## src/rtl/mem_bus_arbiter.sv

```systemverilog
// mem_bus_arbiter: shares one memory bus between the fetch side (I) and the
// memory side (D). Grants in IDLE, drives the request in REQ, waits for the
// response in WAIT, then returns read data to the owner with a one-cycle
// pulse. D wins collisions. Optional macro MEM_ARB_FAIR_EN adds a starvation
// counter that forces an I grant after STARVE_LIMIT consecutive D grants.
module mem_bus_arbiter #(
  parameter int STARVE_LIMIT = 4
) (
  input  logic        clk,
  input  logic        resetn,
  input  logic        i_req,
  input  logic [31:0] i_addr,
  output logic        i_resp_ok,
  output logic [31:0] i_rdata,
  input  logic        d_req,
  input  logic [31:0] d_addr,
  input  logic [3:0]  d_wstrb,
  input  logic [31:0] d_wdata,
  input  logic [2:0]  d_size,
  output logic        d_resp_ok,
  output logic [31:0] d_rdata,
  output logic        i_stall,
  output logic        d_stall,
  output logic        bus_req,
  output logic [31:0] bus_addr,
  output logic [3:0]  bus_wstrb,
  output logic [31:0] bus_wdata,
  output logic [2:0]  bus_size,
  output logic        bus_write,
  input  logic        bus_addr_ok,
  input  logic        bus_data_ok,
  input  logic [31:0] bus_rdata
);
  // msize_t encoding: 0 = 1 byte, 1 = 2 bytes, 2 = 4 bytes
  localparam logic [2:0] MSIZE4 = 3'd2;

  if (STARVE_LIMIT < 1) begin : g_bad_limit
    $error("STARVE_LIMIT must be at least 1");
  end

  typedef enum logic [1:0] {S_IDLE, S_REQ, S_WAIT} state_t;
  typedef enum logic {OWN_I, OWN_D} owner_t;

  state_t      state_q, state_d;
  owner_t      owner_q, owner_d;
  logic [31:0] bus_addr_q, bus_addr_d;
  logic [3:0]  bus_wstrb_q, bus_wstrb_d;
  logic [31:0] bus_wdata_q, bus_wdata_d;
  logic [2:0]  bus_size_q, bus_size_d;
  logic        i_resp_ok_q, i_resp_ok_d;
  logic        d_resp_ok_q, d_resp_ok_d;
  logic [31:0] i_rdata_q, i_rdata_d;
  logic [31:0] d_rdata_q, d_rdata_d;

  logic i_elig, d_elig, grant_i, grant_d, done;

  // a side being answered this cycle is masked so it cannot be re-granted
  assign i_elig = i_req & ~i_resp_ok_q;
  assign d_elig = d_req & ~d_resp_ok_q;

`ifdef MEM_ARB_FAIR_EN
  localparam int CW = $clog2(STARVE_LIMIT + 1);
  logic [CW-1:0] starve_q, starve_d;
  logic          starve_hit;

  assign starve_hit = (starve_q == CW'(STARVE_LIMIT));

  // grant choice: D first unless I has waited out STARVE_LIMIT D grants
  always_comb begin
    grant_i = (state_q == S_IDLE) & i_elig & (~d_elig | starve_hit);
    grant_d = (state_q == S_IDLE) & d_elig & ~grant_i;
  end

  // starvation counter: counts D grants that jumped a waiting I
  always_comb begin
    starve_d = starve_q;
    if (grant_i)
      starve_d = '0;
    else if (grant_d) begin
      if (!i_elig)         starve_d = '0;
      else if (!starve_hit) starve_d = starve_q + 1'b1;
    end
  end

  // starvation counter register
  always_ff @(posedge clk) begin
    if (!resetn) starve_q <= '0;
    else         starve_q <= starve_d;
  end
`else
  // grant choice: strict D priority
  always_comb begin
    grant_d = (state_q == S_IDLE) & d_elig;
    grant_i = (state_q == S_IDLE) & i_elig & ~d_elig;
  end
`endif

  assign done = ((state_q == S_REQ) & bus_addr_ok & bus_data_ok) |
                ((state_q == S_WAIT) & bus_data_ok);

  // next state, payload latch at grant, response capture at completion
  always_comb begin
    state_d     = state_q;
    owner_d     = owner_q;
    bus_addr_d  = bus_addr_q;
    bus_wstrb_d = bus_wstrb_q;
    bus_wdata_d = bus_wdata_q;
    bus_size_d  = bus_size_q;
    i_resp_ok_d = 1'b0;
    d_resp_ok_d = 1'b0;
    i_rdata_d   = i_rdata_q;
    d_rdata_d   = d_rdata_q;
    case (state_q)
      S_IDLE: begin
        if (grant_d) begin
          owner_d     = OWN_D;
          bus_addr_d  = d_addr;
          bus_wstrb_d = d_wstrb;
          bus_wdata_d = d_wdata;
          bus_size_d  = d_size;
          state_d     = S_REQ;
        end else if (grant_i) begin
          owner_d     = OWN_I;
          bus_addr_d  = i_addr;
          bus_wstrb_d = 4'b0000;
          bus_wdata_d = 32'h0;
          bus_size_d  = MSIZE4;
          state_d     = S_REQ;
        end
      end
      S_REQ: begin
        if (bus_addr_ok) state_d = bus_data_ok ? S_IDLE : S_WAIT;
      end
      S_WAIT: begin
        if (bus_data_ok) state_d = S_IDLE;
      end
      default: state_d = S_IDLE;
    endcase
    if (done) begin
      if (owner_q == OWN_D) begin
        d_resp_ok_d = 1'b1;
        d_rdata_d   = bus_rdata;
      end else begin
        i_resp_ok_d = 1'b1;
        i_rdata_d   = bus_rdata;
      end
    end
  end

  // state and datapath registers, synchronous reset
  always_ff @(posedge clk) begin
    if (!resetn) begin
      state_q     <= S_IDLE;
      owner_q     <= OWN_I;
      bus_addr_q  <= '0;
      bus_wstrb_q <= '0;
      bus_wdata_q <= '0;
      bus_size_q  <= '0;
      i_resp_ok_q <= 1'b0;
      d_resp_ok_q <= 1'b0;
      i_rdata_q   <= '0;
      d_rdata_q   <= '0;
    end else begin
      state_q     <= state_d;
      owner_q     <= owner_d;
      bus_addr_q  <= bus_addr_d;
      bus_wstrb_q <= bus_wstrb_d;
      bus_wdata_q <= bus_wdata_d;
      bus_size_q  <= bus_size_d;
      i_resp_ok_q <= i_resp_ok_d;
      d_resp_ok_q <= d_resp_ok_d;
      i_rdata_q   <= i_rdata_d;
      d_rdata_q   <= d_rdata_d;
    end
  end

  assign bus_req   = (state_q == S_REQ);
  assign bus_addr  = bus_addr_q;
  assign bus_wstrb = bus_wstrb_q;
  assign bus_wdata = bus_wdata_q;
  assign bus_size  = bus_size_q;
  assign bus_write = |bus_wstrb_q;
  assign i_resp_ok = i_resp_ok_q;
  assign d_resp_ok = d_resp_ok_q;
  assign i_rdata   = i_rdata_q;
  assign d_rdata   = d_rdata_q;
  assign i_stall   = i_req & ~i_resp_ok_q;
  assign d_stall   = d_req & ~d_resp_ok_q;
endmodule
```

## config.mk

```make
export PLATFORM = ihp-sg13g2
export DESIGN_NAME = mem_bus_arbiter
export DESIGN_NICKNAME = d
export VERILOG_FILES = /design/src/rtl/mem_bus_arbiter.sv
export SDC_FILE = /design/constraint.sdc
export NUM_CORES = 1
export LEC_CHECK = 0
export BUFFER_PORTS_ARGS = -buffer_cell sg13g2_buf_1
export CORE_UTILIZATION = 50
export DETAILED_ROUTE_END_ITERATION = 10
export PLACE_DENSITY = 0.89
export REMOVE_ABC_BUFFERS = 1
export SLEW_MARGIN = 0
export SYNTH_ARGS = -nofsm -noshare
export SYNTH_HDL_FRONTEND = slang
export SYNTH_SLANG_ARGS = --single-unit
```

## constraint.sdc

```tcl
create_clock -name clk -period 1.05 [get_ports clk]
set_input_delay 0.0525 -clock clk [delete_from_list [all_inputs] [get_ports clk]]
set_output_delay 0.0525 -clock clk [all_outputs]
set_load 0.005 [all_outputs]
```

# Word level (Yosys, flattened, before mapping)

Index checks and enable logic that the tools add are counted.

Eq/ne operators: 5
Bitwise gates (word level): 13
Multiplexer cells: 18
Reduce and logical (&&, ||, !) cells: 8

Operators by type and width:

| kind                                                                    | count |
|---|---|
| 32-bit two-way mux                                                      | 4 |
| 2-bit two-way mux                                                       | 5 |
| 1-bit AND                                                               | 8 |
| 4-bit two-way mux                                                       | 2 |
| 2-bit AND reduction                                                     | 4 |
| 3-bit two-way mux                                                       | 2 |
| 2-bit case mux with 3 select lines                                      | 1 |
| 1-bit two-way mux                                                       | 4 |
| 1-bit NOT                                                               | 4 |
| 4-bit OR reduction                                                      | 1 |
| 3-bit inequality test, second input constant                            | 1 |
| 3-bit AND reduction                                                     | 1 |
| 2-bit by 1-bit equality test with 1-bit output, second input constant   | 1 |
| 2-bit equality test, second input constant                              | 1 |
| 2-bit zero test                                                         | 1 |
| 2-bit by 1-bit inequality test with 1-bit output, second input constant | 1 |
| 2-bit inequality test, second input constant                            | 1 |
| 2-bit nonzero test                                                      | 1 |
| 1-bit bitwise OR                                                        | 1 |

Bits in registers: 140
Output and inout port bits: 141
Input bits: 141
Word-level logic and storage cells: 54

# Logic depth before layout (Yosys ltp)

Gate-level depths: netlist of the first run.

Depth in word-level cells: 7
Gate-level depth with buffers: 7
Gate-level depth less buffers: 4

# Worst setup path before layout of the first run

OpenSTA, ideal clock, no wires.

Path kind: register to register
Start point: reg d_resp_ok_q (netlist: d_resp_ok)
End point: reg bus_addr_q[10] (netlist: bus_addr[10])
Arrival: 0.780 ns
Period minus slack after synthesis: 0.907 ns
Setup time: 0.127 ns
Buffers on the path: 3
Slack: 0.143 ns
Cell stages (with the launch flop): 8
Required time: 0.923 ns
Path through: dfrbpq_1 -> nor2b_2 -> buf_8 -> o21ai_1 -> or2_1 -> buf_8 -> buf_16 -> o21ai_1

Word-level cells in the longest chain between the ends: 6
Elaborated cells between the ends (all ways): 8
Classes of those cells: 1 x mux; 5 x bitwise; 2 x reduce/logical

RTL lines:

| element                              | line | RTL |
|---|---|---|
| start, declared                      | 51   | `logic d_resp_ok_q, d_resp_ok_d;` |
| start signal, assigned               | 171  | `d_resp_ok_q <= d_resp_ok_d;` |
| 1-bit NOT (*)                        | 59   | `assign d_elig = d_req & ~d_resp_ok_q;` |
| 1-bit AND (*)                        | 59   |  |
| 1-bit NOT                            | 94   | `grant_i = (state_q == S_IDLE) & i_elig & ~d_elig;` |
| 1-bit AND                            | 94   |  |
| 2-bit nonzero test (no source line)  | n/a  |  |
| 2-bit AND reduction (no source line) | n/a  |  |
| end signal, assigned                 | 166  | `bus_addr_q <= bus_addr_d;` |
| end, declared                        | 46   | `logic [31:0] bus_addr_q, bus_addr_d;` |

Mark *: on every way between the ends. The rest lies on a longest branch, timed or not.
A chain may end at the register's enable or synchronous reset.

# Worst setup path in the final report of the first run

Start point: reg d_resp_ok_q (netlist: d_resp_ok)
End point: reg bus_wdata_q[30] (netlist: bus_wdata[30])

Word-level cells in the longest chain between the ends: 6
Elaborated cells between the ends (all ways): 8
Classes of those cells: 1 x mux; 5 x bitwise; 2 x reduce/logical

RTL lines:

| element                              | line | RTL |
|---|---|---|
| 1-bit NOT (*)                        | 59   |  |
| 1-bit AND (*)                        | 59   |  |
| 1-bit NOT                            | 94   |  |
| 1-bit AND                            | 94   |  |
| 2-bit nonzero test (no source line)  | n/a  |  |
| 2-bit AND reduction (no source line) | n/a  |  |
| end signal, assigned                 | 168  | `bus_wdata_q <= bus_wdata_d;` |
| end, declared                        | 48   | `logic [31:0] bus_wdata_q, bus_wdata_d;` |

Marked as above.

==> metrics.md, run 1 <==
| Metric | Value |
|---|---|
| Status | complete, but fails checks |
| Failing checks | max-fanout violations, negative setup slack |
| Worst-path cell chain | nor2b_2, o21ai_1, buf_2, buf_16, buf_8, buf_16, a22oi_1, nor2_1 |
| Worst path max stage delay | 0.21 ns |
| Clock Sinks | 140 |
| Critical path endpoint category | register |
| Tmin final | roughly 1.2 ns |
| Synth warn | 1 |
| Slew @ Worst Pin | 0.2456 ns |
| Top Ports | ~280 |
| DP HPWL | 23,260 um |
| Fraction of layout cells with a size suffix above 1 | 17.81% |
| GRT overflow | 0 |
| Number of fillers in the final layout | 503 |
| Power share of the combinational group | 12.0% |
| Worst Setup Start Kind | register |
| Synth cell types | 23 |
| DR vias | roughly 8.3k |
| Initial Util | about half |
| Flops & latches, synth | 140 |
| Finished Cell Area | 0.02017 mm^2 |
| Die Span Y | 186.6 um |
| Starting DRT DRC Count | about 1.2k |
| Cell area after placement | 0.01474 mm^2 |
| Clk pwr share | 41.0% |
| WL final | 50,450 um |
| Remaining DRCs | 0 |
| Initial antenna violation count | 0 |
| Clock latency on the worst-skew pair | 0.37 ns |
| Internal power | 0.01314 W |
| Vias in the first global route | approximately 7.7k |
| Tcrit/Tclk final | 115.6% |
| Tap Cells | 0 |
| Reg power frac | a little under half |
| Die width | 186.6 um |
| Setup CP Type | register to register |
| Final Hold Viols | 0 |
| Final net count | 1,434 |
| Peak supply drop | 13.60 mV |
| Worst hold path type | primary input to register |
| Max-slew headroom | between 90% and 100% |
| Most frequent CP cell | buf_16 |
| Area grow syn2layout | 75.58% |
| PD cells | 813.6 mW/mm^2 |
| First-pass GRT wire length | about 62,000 um |
| Largest net degree at the start of global routing | 17 |
| Max-fanout violation count | 1 |
| Pre-CTS WS | -0.1920 ns |
| Max Freq | between 800 and 900 MHz |
| 1st-pass router iterations | 5 |
| Final setup margin | -0.1633 ns |
| CP Max Fanout | 8 |
| WL/cell | 38.72 um |
| CTS H-tree lvls | 5 |
| Clock buffer count from CTS | between 40 and 50 |
| Gate count of the mapped netlist | between 600 and 700 |
| Worst-path clk slew | approximately 0.03 ns |
| GRT Overall Usage | ~16% |
| Core area | 0.02229 mm^2 |
| Die area | 0.03481 mm^2 |
| # rows | 39 |
| Root Buffer | buf_8 |
| Antenna Nets Post-Route | 0 |
| Input/output buffers | 281 |
| RSZ-0062 raised after global routing | true |
| Sequential share of the synthesized area | roughly 60% |
| Switching Fraction | between 15 and 20% |
| CTS tree | built |
| Netlist area before placement | 0.01149 mm^2 |
| LEAKAGE | 387.3 nW |
| Final GP Congestion | a little under 0.6 |
| Synth Area per Inst | 18.65 um^2 |
| Skew final | around 0.0099 ns |
| Clk buf depth | 3 |
| Critical Path AT | 1.43 ns |
| Pins Over Slew Limit | 0 |
| Setup-failing EPs final | 122 |
| Critical Path Slowest Stage Cell | o21ai_1 |
| Vias per inst | 6.381 |
| # Max-Cap Violations | 0 |
| ANT cells | 0 |
| Switching power | 0.003265 W |
| Required @ worst endpoint | 1.27 ns |
## power by group through the flow
stage / clock network, W / logic [W] / registers (W)
CTS: 0.00651 / 0.00145 / 0.00767
detailed placement: 0 / 0.00107 / 0.00772
global route: 0.00700 / 0.00205 / 0.00771
finish: 0.00673 / 0.00197 / 0.00771
floorplan: 0 / 0.000446 / 0.00771
global placement: 0 / 0.00104 / 0.00771
## worst max-delay path: cells and delay by family, from the launching register on
kind | cells | cell delay [ns]
buf+inv | 4 | 0.39
simple gates | 2 | 0.21
flops | 1 | 0.19
compound gates | 2 | 0.27
## sequential cells by signal, indices dropped and copies added, names as in the netlist
name and flops:
bus_wdata 32, state_q 2, d_resp_ok 1, bus_addr 32, i_rdata 32, bus_wstrb 4
bus_size 3, d_rdata 32, i_resp_ok 1, owner_q 1
## layout by cell type (no fill, tap or decap), types with 40 or more instances in the layout
master	netlist	layout
dfrbpq_1	140	137
a21oi_2	2	44
o21ai_1	65	65
buf_1	16	325
buf_8	23	57
nand2b_1	100	98
buf_16	3	40
nand2_2	0	44
tiehi	1	140
dlygate4sd3_1	0	137
## kinds of logic after synthesis
group                  after synthesis  share of synthesized area (%)
buffers and inverters               56                          7.946
AND/OR/NAND/NOR                    246                          17.88
other                                1                        0.06319
AO/OA/AOI/OAI                      173                          14.39
flip-flops                         140                          59.71
## path summary, 6_finish.rpt
check                startpoint             to  slack, ns  cells past startpoint
hold reg to reg   bus_wdata[26]  bus_wdata[26]       0.30                      2
setup / recovery      d_resp_ok  bus_wdata[30]      -0.16                      8
setup reg to reg      d_resp_ok  bus_wdata[30]      -0.16                      8
hold / removal        i_addr[0]    bus_addr[0]       0.03                      3
## repair_timing
| item | 4_1_cts | 5_1_grt |
|---|---|---|
| pin swaps | 16 | 75 |
| endpoints found under the setup margin | 69 | 138 |
| hold buffers | 136 | 1 |
| endpoints found under the hold margin | 137 | 2 |
| setup buffers | 18 | 19 |
| gates resized for setup | 45 | 154 |
## cell type report
cell class | instances | area [um^2] | share of cell area [%]
clock buffers | 49 | 1504 | 7.458
repair buffers | 540 | 6561 | 32.53
inverters | 3 | 18.14 | 0.08996
tie cells | 140 | 1016 | 5.038
clock inverters | 12 | 65.32 | 0.3239
flip-flops and latches | 140 | 6864 | 34.03
multi-input cells | 419 | 4140 | 20.53
## per-layer routing
metal	GRT usage (%)	share of wire (%)	up-vias	wire length, um
Metal1	-	-	3428	-
Metal2	41.46	46	4036	23200
Metal3	23.59	41	818	20470
Metal4	2.485	13	33	6508
Metal5	0	0.53	-	268
## synthesized netlist by cell type (all sizes together)
| library cell | n | area share, % |
|---|---|---|
| dfrbpq | 140 | 60 |
| nand2b | 100 | 7.9 |
| a21oi | 69 | 5.5 |
| nand2 | 65 | 4.1 |
| o21ai | 65 | 5.1 |
| buf | 53 | 7.8 |
| nor2 | 40 | 2.5 |
| a22oi | 38 | 3.6 |
| nand3 | 32 | 2.5 |
| and2 | 3 | 0.24 |
| inv | 3 | 0.16 |
| nor2b | 3 | 0.27 |
| a221oi | 1 | 0.13 |
| nand3b | 1 | 0.11 |
| or2 | 1 | 0.079 |
| or4 | 1 | 0.13 |
| tiehi | 1 | 0.063 |
## stage by stage
step	power, W	util (%)	hold slack (ns)	instances	TNS (ns)
2_1_floorplan	0.008156	-	0.1380	702	-140.39
3_3_place_gp	0.008748	66.06	0.2252	1073	0
3_5_place_dp	0.008788	66.13	0.2343	1075	-2.507
4_1_cts	0.01563	85.18	-0.1395	1290	-0.1324
5_1_grt	0.01677	90.48	0.02205	1303	-17.76
6_report	0.01641	90.48	0.03366	1303	-6.807
Note: power is estimated with default switching activity, not from simulation.
==> run 2, diff against run 1 <==
CORE_UTILIZATION = 51   (was 50)
CTS_BUF_LIST = sg13g2_buf_8   (was unset)
PLACE_DENSITY = 0.9   (was 0.89)
SETUP_SLACK_MARGIN = 0.1   (was unset)
==> run 2 against run 1 <==
Effect of this change: setup slack better by 0.082 ns; first-iteration DRC count down 17%; critical path depth down 1; register-to-register slack better by 0.08 ns; sequential share of layout area up 1.4 points; non-clock buffer count down 50; critical endpoint is now bus_wdata[0]; combinational power down 4%; cell count down 3.8%; the run still ends with max-fanout violations, negative setup slack unresolved; hold slack worse by 0.020 ns; final area down 4.0%; clock skew up 0.0016 ns; via count down 5.7%.
==> metrics.md, run 2 (same netlist as run 1, synthesis figures left out) <==
| Metric | Value |
|---|---|
| Tcrit/Tclk final | 107.8% (-7.8 points) |
| RSZ-0062 raised after global routing | true |
| Vias per inst | 6.258 (-1.9%) |
| DP HPWL | 23,770 um (+2.2%) |
| Fin cells | 1,253 (-3.8%) |
| ANT cells | 0 (unchanged) |
| Critical path endpoint category | register |
| Input/output buffers | 281 (unchanged) |
| PD cells | 774.8 mW/mm^2 (-4.8%) |
| Failing checks | max-fanout violations, negative setup slack |
| Die area | 0.03425 mm^2 (-1.6%) |
| Status | complete, but fails checks |
| Number of fillers in the final layout | 561 (+12%) |
| Largest net degree at the start of global routing | 17 (unchanged) |
| Tmin final | 1.131 ns (-0.08181 ns) |
| Pins Over Slew Limit | 0 (unchanged) |
| Required @ worst endpoint | 1.20 ns (-0.07 ns) |
| Setup crit start | i_resp_ok |
| DP Cell Count | 1,073 (-0.19%) |
| Worst-path clk slew | 0.03 ns (about the same) |
| Peak supply drop | 9.061 mV (-33%) |
| Tap Cells | 0 (unchanged) |
| LEAKAGE | 400.7 nW (+3.5%) |
| Worst R2R End | bus_wdata[0] |
| Clk buf depth | 3 (unchanged) |
| First-pass GRT wire length | 58,210 um (-6.7%) |
| Reg2Reg Launch Point | i_resp_ok |
| Final net count | 1,384 (-3.5%) |
| Slew @ Worst Pin | 0.2703 ns (+0.02473 ns) |
| Pre-CTS WS | -0.03245 ns (+0.1595 ns) |
| Max Freq | 883.8 MHz (+7.2%) |
| Max-slew headroom | 89.22% (-0.99 points) |
| Remaining DRCs | 0 (unchanged) |
| WL/cell | 36.67 um (-5.3%) |
| CTS tree | built |
| Worst Hold Launch | resetn |
| WL final | 45,950 um (-8.9%) |
| Starting DRT DRC Count | 979 (-17%) |
| Antenna Nets Post-Route | 0 (unchanged) |
| Core area | 0.02208 mm^2 (-0.95%) |
| Hold Crit Depth | 3 (unchanged) |
| Root Buffer | buf_8 |
| Clock buffer count from CTS | 49 (unchanged) |
| GRT Overall Usage | 15.39% (-0.96 points) |
| Final Hold Viols | 0 (unchanged) |
| Initial Util | 52.03% (+0.50 points) |
| Worst hold path type | primary input to register |
| CP Max Fanout | 8 (unchanged) |
| Final GP Congestion | 0.5866 (+0.93%) |
| Clock latency on the worst-skew pair | 0.31 ns (-0.06 ns) |
| Final setup margin | -0.08148 ns (+0.08181 ns) |
| Hold worst-path end | bus_wdata[4] |
| Commonest non-fill, non-tap cell in the layout | buf_1 |
| Die width | 185.1 um (-0.80%) |
| Area grow syn2layout | 68.52% |
| # rows | 39 (unchanged) |
| Fraction of layout cells with a size suffix above 1 | 20.99% (+3.2 points) |
| CTS H-tree lvls | 5 (unchanged) |
| Skew final | 0.01151 ns (+0.001635 ns) |
| Most frequent cells in the layout | buf_1, tiehi, dfrbpq_1, nand2b_1, dlygate4sd3_1 |
| Worst Setup Start Kind | register |
| Die Span Y | 185.1 um (-0.80%) |
| GRT overflow | 0 (unchanged) |
| Max-fanout violation count | 1 (unchanged) |
| # Max-Cap Violations | 0 (unchanged) |
| R2R cell count | 7 (-1) |
| Top Ports | 282 (unchanged) |
| R2R setup slack | -0.08 ns (+0.08 ns) |
| Initial antenna violation count | 0 (unchanged) |
| DR vias | 7,841 (-5.7%) |
| Setup-failing EPs final | 63 (-48%) |
| Vias in the first global route | 7,223 (-6.3%) |
| Setup CP Type | register to register |
| Critical Path AT | 1.28 ns (-0.15 ns) |
| 1st-pass router iterations | 5 (unchanged) |
| Clock Sinks | 140 (unchanged) |
==> run 2: per-layer routing <==
metal	wire length, um	global-route usage (%)	vias up
Metal2	22320	40.40	3804
Metal5	197	0	-
Metal1	-	-	3337
Metal3	18500	22.00	670
Metal4	4933	1.270	30
==> run 2: cell type report <==
class / instances / area, um^2 / share of cell area (%)
Clock inverter: 12 / 65.32 / 0.3374
Sequential cell: 140 / 6864 / 35.46
Timing Repair Buffer: 490 / 5971 / 30.85
Multi-Input combinational cell: 419 / 4267 / 22.05
Tie cell: 140 / 1016 / 5.249
Inverter: 3 / 18.14 / 0.09373
Clock buffer: 49 / 1156 / 5.971
==> run 2: where the power goes <==
group / switching, W / internal [W]
combinational: 0.000905 / 0.000986
clock: 0.00196 / 0.00345
sequential: 0.000120 / 0.00757
==> run 2: critical path, cell delays in order (launching register included) <==
cell and delay (ns):
dfrbpq_2 0.19, nor2b_2 0.04, o21ai_1 0.21, buf_8 0.16, buf_16 0.09, buf_8 0.07, a22oi_1 0.06, nor2_1 0.15
==> run 2: worst max path at each step <==
| stage | depth (start not counted) | end | slack, ns |
|---|---|---|---|
| floorplan | 4 | bus_addr[0] | -1.90 |
| global placement | 6 | bus_addr[9] | 0.001 |
| detailed placement | 6 | bus_addr[26] | -0.03 |
| CTS | 7 | i_rdata[28] | 0.002 |
| global route | 6 | bus_addr[16] | -0.15 |
| finish | 7 | bus_wdata[0] | -0.08 |
==> run 2: timing repair <==
action	in CTS	in global routing
resized for setup	150	105
pin swaps	85	66
hold buffers	85	1
endpoints found under the hold margin	117	2
setup buffers	20	13
setup endpoints to repair	133	141
==> run 2: metrics by stage <==
step	area (um^2)	util, %	setup TNS, ns	hold slack (ns)	total power, W
finish	19360	87.68	-1.457	0.01364	0.01500
global route	19360	87.68	-8.480	0.01034	0.01534
CTS	18500	83.79	0	-0.07615	0.01443
detailed placement	14620	66.20	-0.2258	0.2353	0.008789
global placement	14620	66.20	0	0.2280	0.008745
floorplan	11600	-	-140.39	0.1380	0.008156
==> run 3, diff against run 2 <==
HOLD_SLACK_MARGIN = 0.05   (was unset)
SKIP_LAST_GASP = 1   (was unset)
==> run 3 against run 2 <==
Effect of this change: the flow still finishes with violations (max-fanout violations, negative setup slack); clock power hardly changed; fmax is 7.1% lower; first-iteration DRC count increased by 12%; wire length rose by 6.7%; critical path depth decreased by 1; clock skew decreased by 0.00059 ns; setup slack got worse by 0.087 ns; count of clock-buffer cells in the layout did not move; critical path type unchanged; largest cell class unchanged; highest routed layer unchanged.
==> metrics.md, run 3 (same netlist as run 1, synthesis figures left out) <==
| Metric | Value |
|---|---|
| Failing checks | max-fanout violations, negative setup slack |
| Final net count | 1,427 (+3.1%) |
| WL final | 49,030 um (+6.7%) |
| Die width | 185.1 um (unchanged) |
| Commonest non-fill, non-tap cell in the layout | buf_1 |
| CP Max Fanout | 8 (unchanged) |
| Initial antenna violation count | 0 (unchanged) |
| Crit path buffers/inverters | 2 (-1) |
| Fraction of layout cells with a size suffix above 1 | 15.35% (-5.6 points) |
| 1st-pass router iterations | 7 (+2) |
| Critical Path AT | 1.35 ns (+0.07 ns) |
| Final core utilization | 88.87% (+1.2 points) |
| Slew @ Worst Pin | 0.2299 ns (-0.04038 ns) |
| Critical path endpoint category | register |
| Initial Util | 52.03% (unchanged) |
| Worst hold path type | primary input to register |
| RSZ-0062 raised after global routing | true |
| Worst-path clk slew | 0.03 ns (about the same) |
| Starting DRT DRC Count | 1,093 (+12%) |
| Final GP Congestion | 0.5866 (unchanged) |
| Setup-failing EPs final | 86 (+37%) |
| Final setup margin | -0.1680 ns (-0.08651 ns) |
| Worst path max stage delay | 0.25 ns (+0.04 ns) |
| Critical Path Slowest Stage Cell | or2_2 |
| Largest net degree at the start of global routing | 17 (unchanged) |
| Clock buffer count from CTS | 49 (unchanged) |
| Pins Over Slew Limit | 0 (unchanged) |
| Required @ worst endpoint | 1.18 ns (-0.02 ns) |
| # Max-Cap Violations | 0 (unchanged) |
| Core area | 0.02208 mm^2 (unchanged) |
| Clock Sinks | 140 (unchanged) |
| Die Span Y | 185.1 um (unchanged) |
| Max-fanout violation count | 1 (unchanged) |
| R2R setup slack | -0.17 ns (-0.09 ns) |
| Vias per inst | 6.382 (+2.0%) |
| Setup CP Type | register to register |
| Status | complete, but fails checks |
| Top Ports | 282 (unchanged) |
| GRT overflow | 0 (unchanged) |
| Antenna Nets Post-Route | 0 (unchanged) |
| Area grow syn2layout | 70.81% |
| DR vias | 8,271 (+5.5%) |
| Input/output buffers | 281 (unchanged) |
| First-pass GRT wire length | 64,450 um (+11%) |
| Skew final | 0.01092 ns (-0.0005899 ns) |
| Worst-path cell chain | buf_8, nor2_2, o21ai_1, or2_2, buf_8, o21ai_1 |
| LEAKAGE | 394.9 nW (-1.4%) |
| Tmin final | 1.218 ns (+0.08651 ns) |
| Tap Cells | 0 (unchanged) |
| Tcrit/Tclk final | 116.0% (+8.2 points) |
| Most frequent cells in the layout | buf_1, tiehi, dfrbpq_1, dlygate4sd3_1, nand2b_1 |
| Remaining DRCs | 0 (unchanged) |
| ANT cells | 0 (unchanged) |
| CTS tree | built |
| Root Buffer | buf_8 |
| Peak supply drop | 17.61 mV (+94%) |
| Max Freq | 821.0 MHz (-7.1%) |
| CTS H-tree lvls | 5 (unchanged) |
| Max-slew headroom | 90.83% (+1.6 points) |
| # rows | 39 (unchanged) |
| Clock latency on the worst-skew pair | 0.31 ns (about the same) |
| Total power | 0.01520 W (+1.3%) |
| GRT Overall Usage | 17.27% (+1.9 points) |
| Final Hold Viols | 0 (unchanged) |
| Worst Setup Start Kind | register |
| WL/cell | 37.83 um (+3.2%) |
| Vias in the first global route | 7,693 (+6.5%) |
| DP HPWL | 23,770 um (unchanged) |
| PD cells | 774.7 mW/mm^2 (about the same) |
| Die area | 0.03425 mm^2 (unchanged) |
| Clk buf depth | 3 (unchanged) |
| CP delay by family, top | simple AND/OR/NAND/NOR gates |
-- run 3: worst reg2reg max path: stages, from the launching register on --
cell	delay, ns
dfrbpq_2	0.19
buf_8	0.08
nor2_2	0.09
o21ai_1	0.14
or2_2	0.25
buf_8	0.12
o21ai_1	0.18
-- run 3: final timing paths --
check,from,endpoint,depth (start not counted)
worst max-delay path,state_q[0],bus_addr[13],6
worst min-delay path,d_addr[16],bus_addr[16],4
worst max register to register,state_q[0],bus_addr[13],6
worst min register to register,i_rdata[17],i_rdata[17],2
-- run 3: final cells by class --
class | count | area [um^2]
Tie cell | 140 | 1016
Sequential cell | 140 | 6864
Inverter | 3 | 18.14
Clock inverter | 12 | 65.32
Multi-Input combinational cell | 419 | 3977
Clock buffer | 49 | 1156
Timing Repair Buffer | 533 | 6525
Fill cell | 518 | 2457
-- run 3: where the power goes --
group          switching [W]  internal, W
registers           0.000133      0.00757
logic               0.000970      0.00108
clock network        0.00199      0.00345
total                0.00310       0.0121
-- run 3: layer usage --
layer	track usage [%]	up-vias	routed length (um)
Metal3	24.19	808	19410
Metal1	-	3420	-
Metal2	45.17	4007	22960
Metal4	2.174	36	6464
Metal5	0.05202	-	194
-- run 3: timing repair --
action | 4_1_cts | 5_1_grt
endpoints found under the setup margin | 133 | 142
resized for setup | 150 | 34
endpoints found under the hold margin | 136 | 2
pin swaps | 85 | 52
hold buffers | 131 | 1
setup buffers | 20 | 10
-- run 3: through the flow --
step / setup slack [ns] / hold WS (ns) / TNS (ns) / instances / instance area [um^2]
5_1_grt: -0.2365 / 0.06869 / -12.84 / 1296 / 19620
4_1_cts: 0.002194 / -0.07615 / 0 / 1285 / 19250
3_5_place_dp: -0.03245 / 0.2353 / -0.2258 / 1073 / 14620
2_1_floorplan: -1.901 / 0.1380 / -140.39 / 702 / 11600
6_report: -0.1680 / 0.07712 / -4.631 / 1296 / 19620
3_3_place_gp: 0.001417 / 0.2280 / 0 / 1073 / 14620
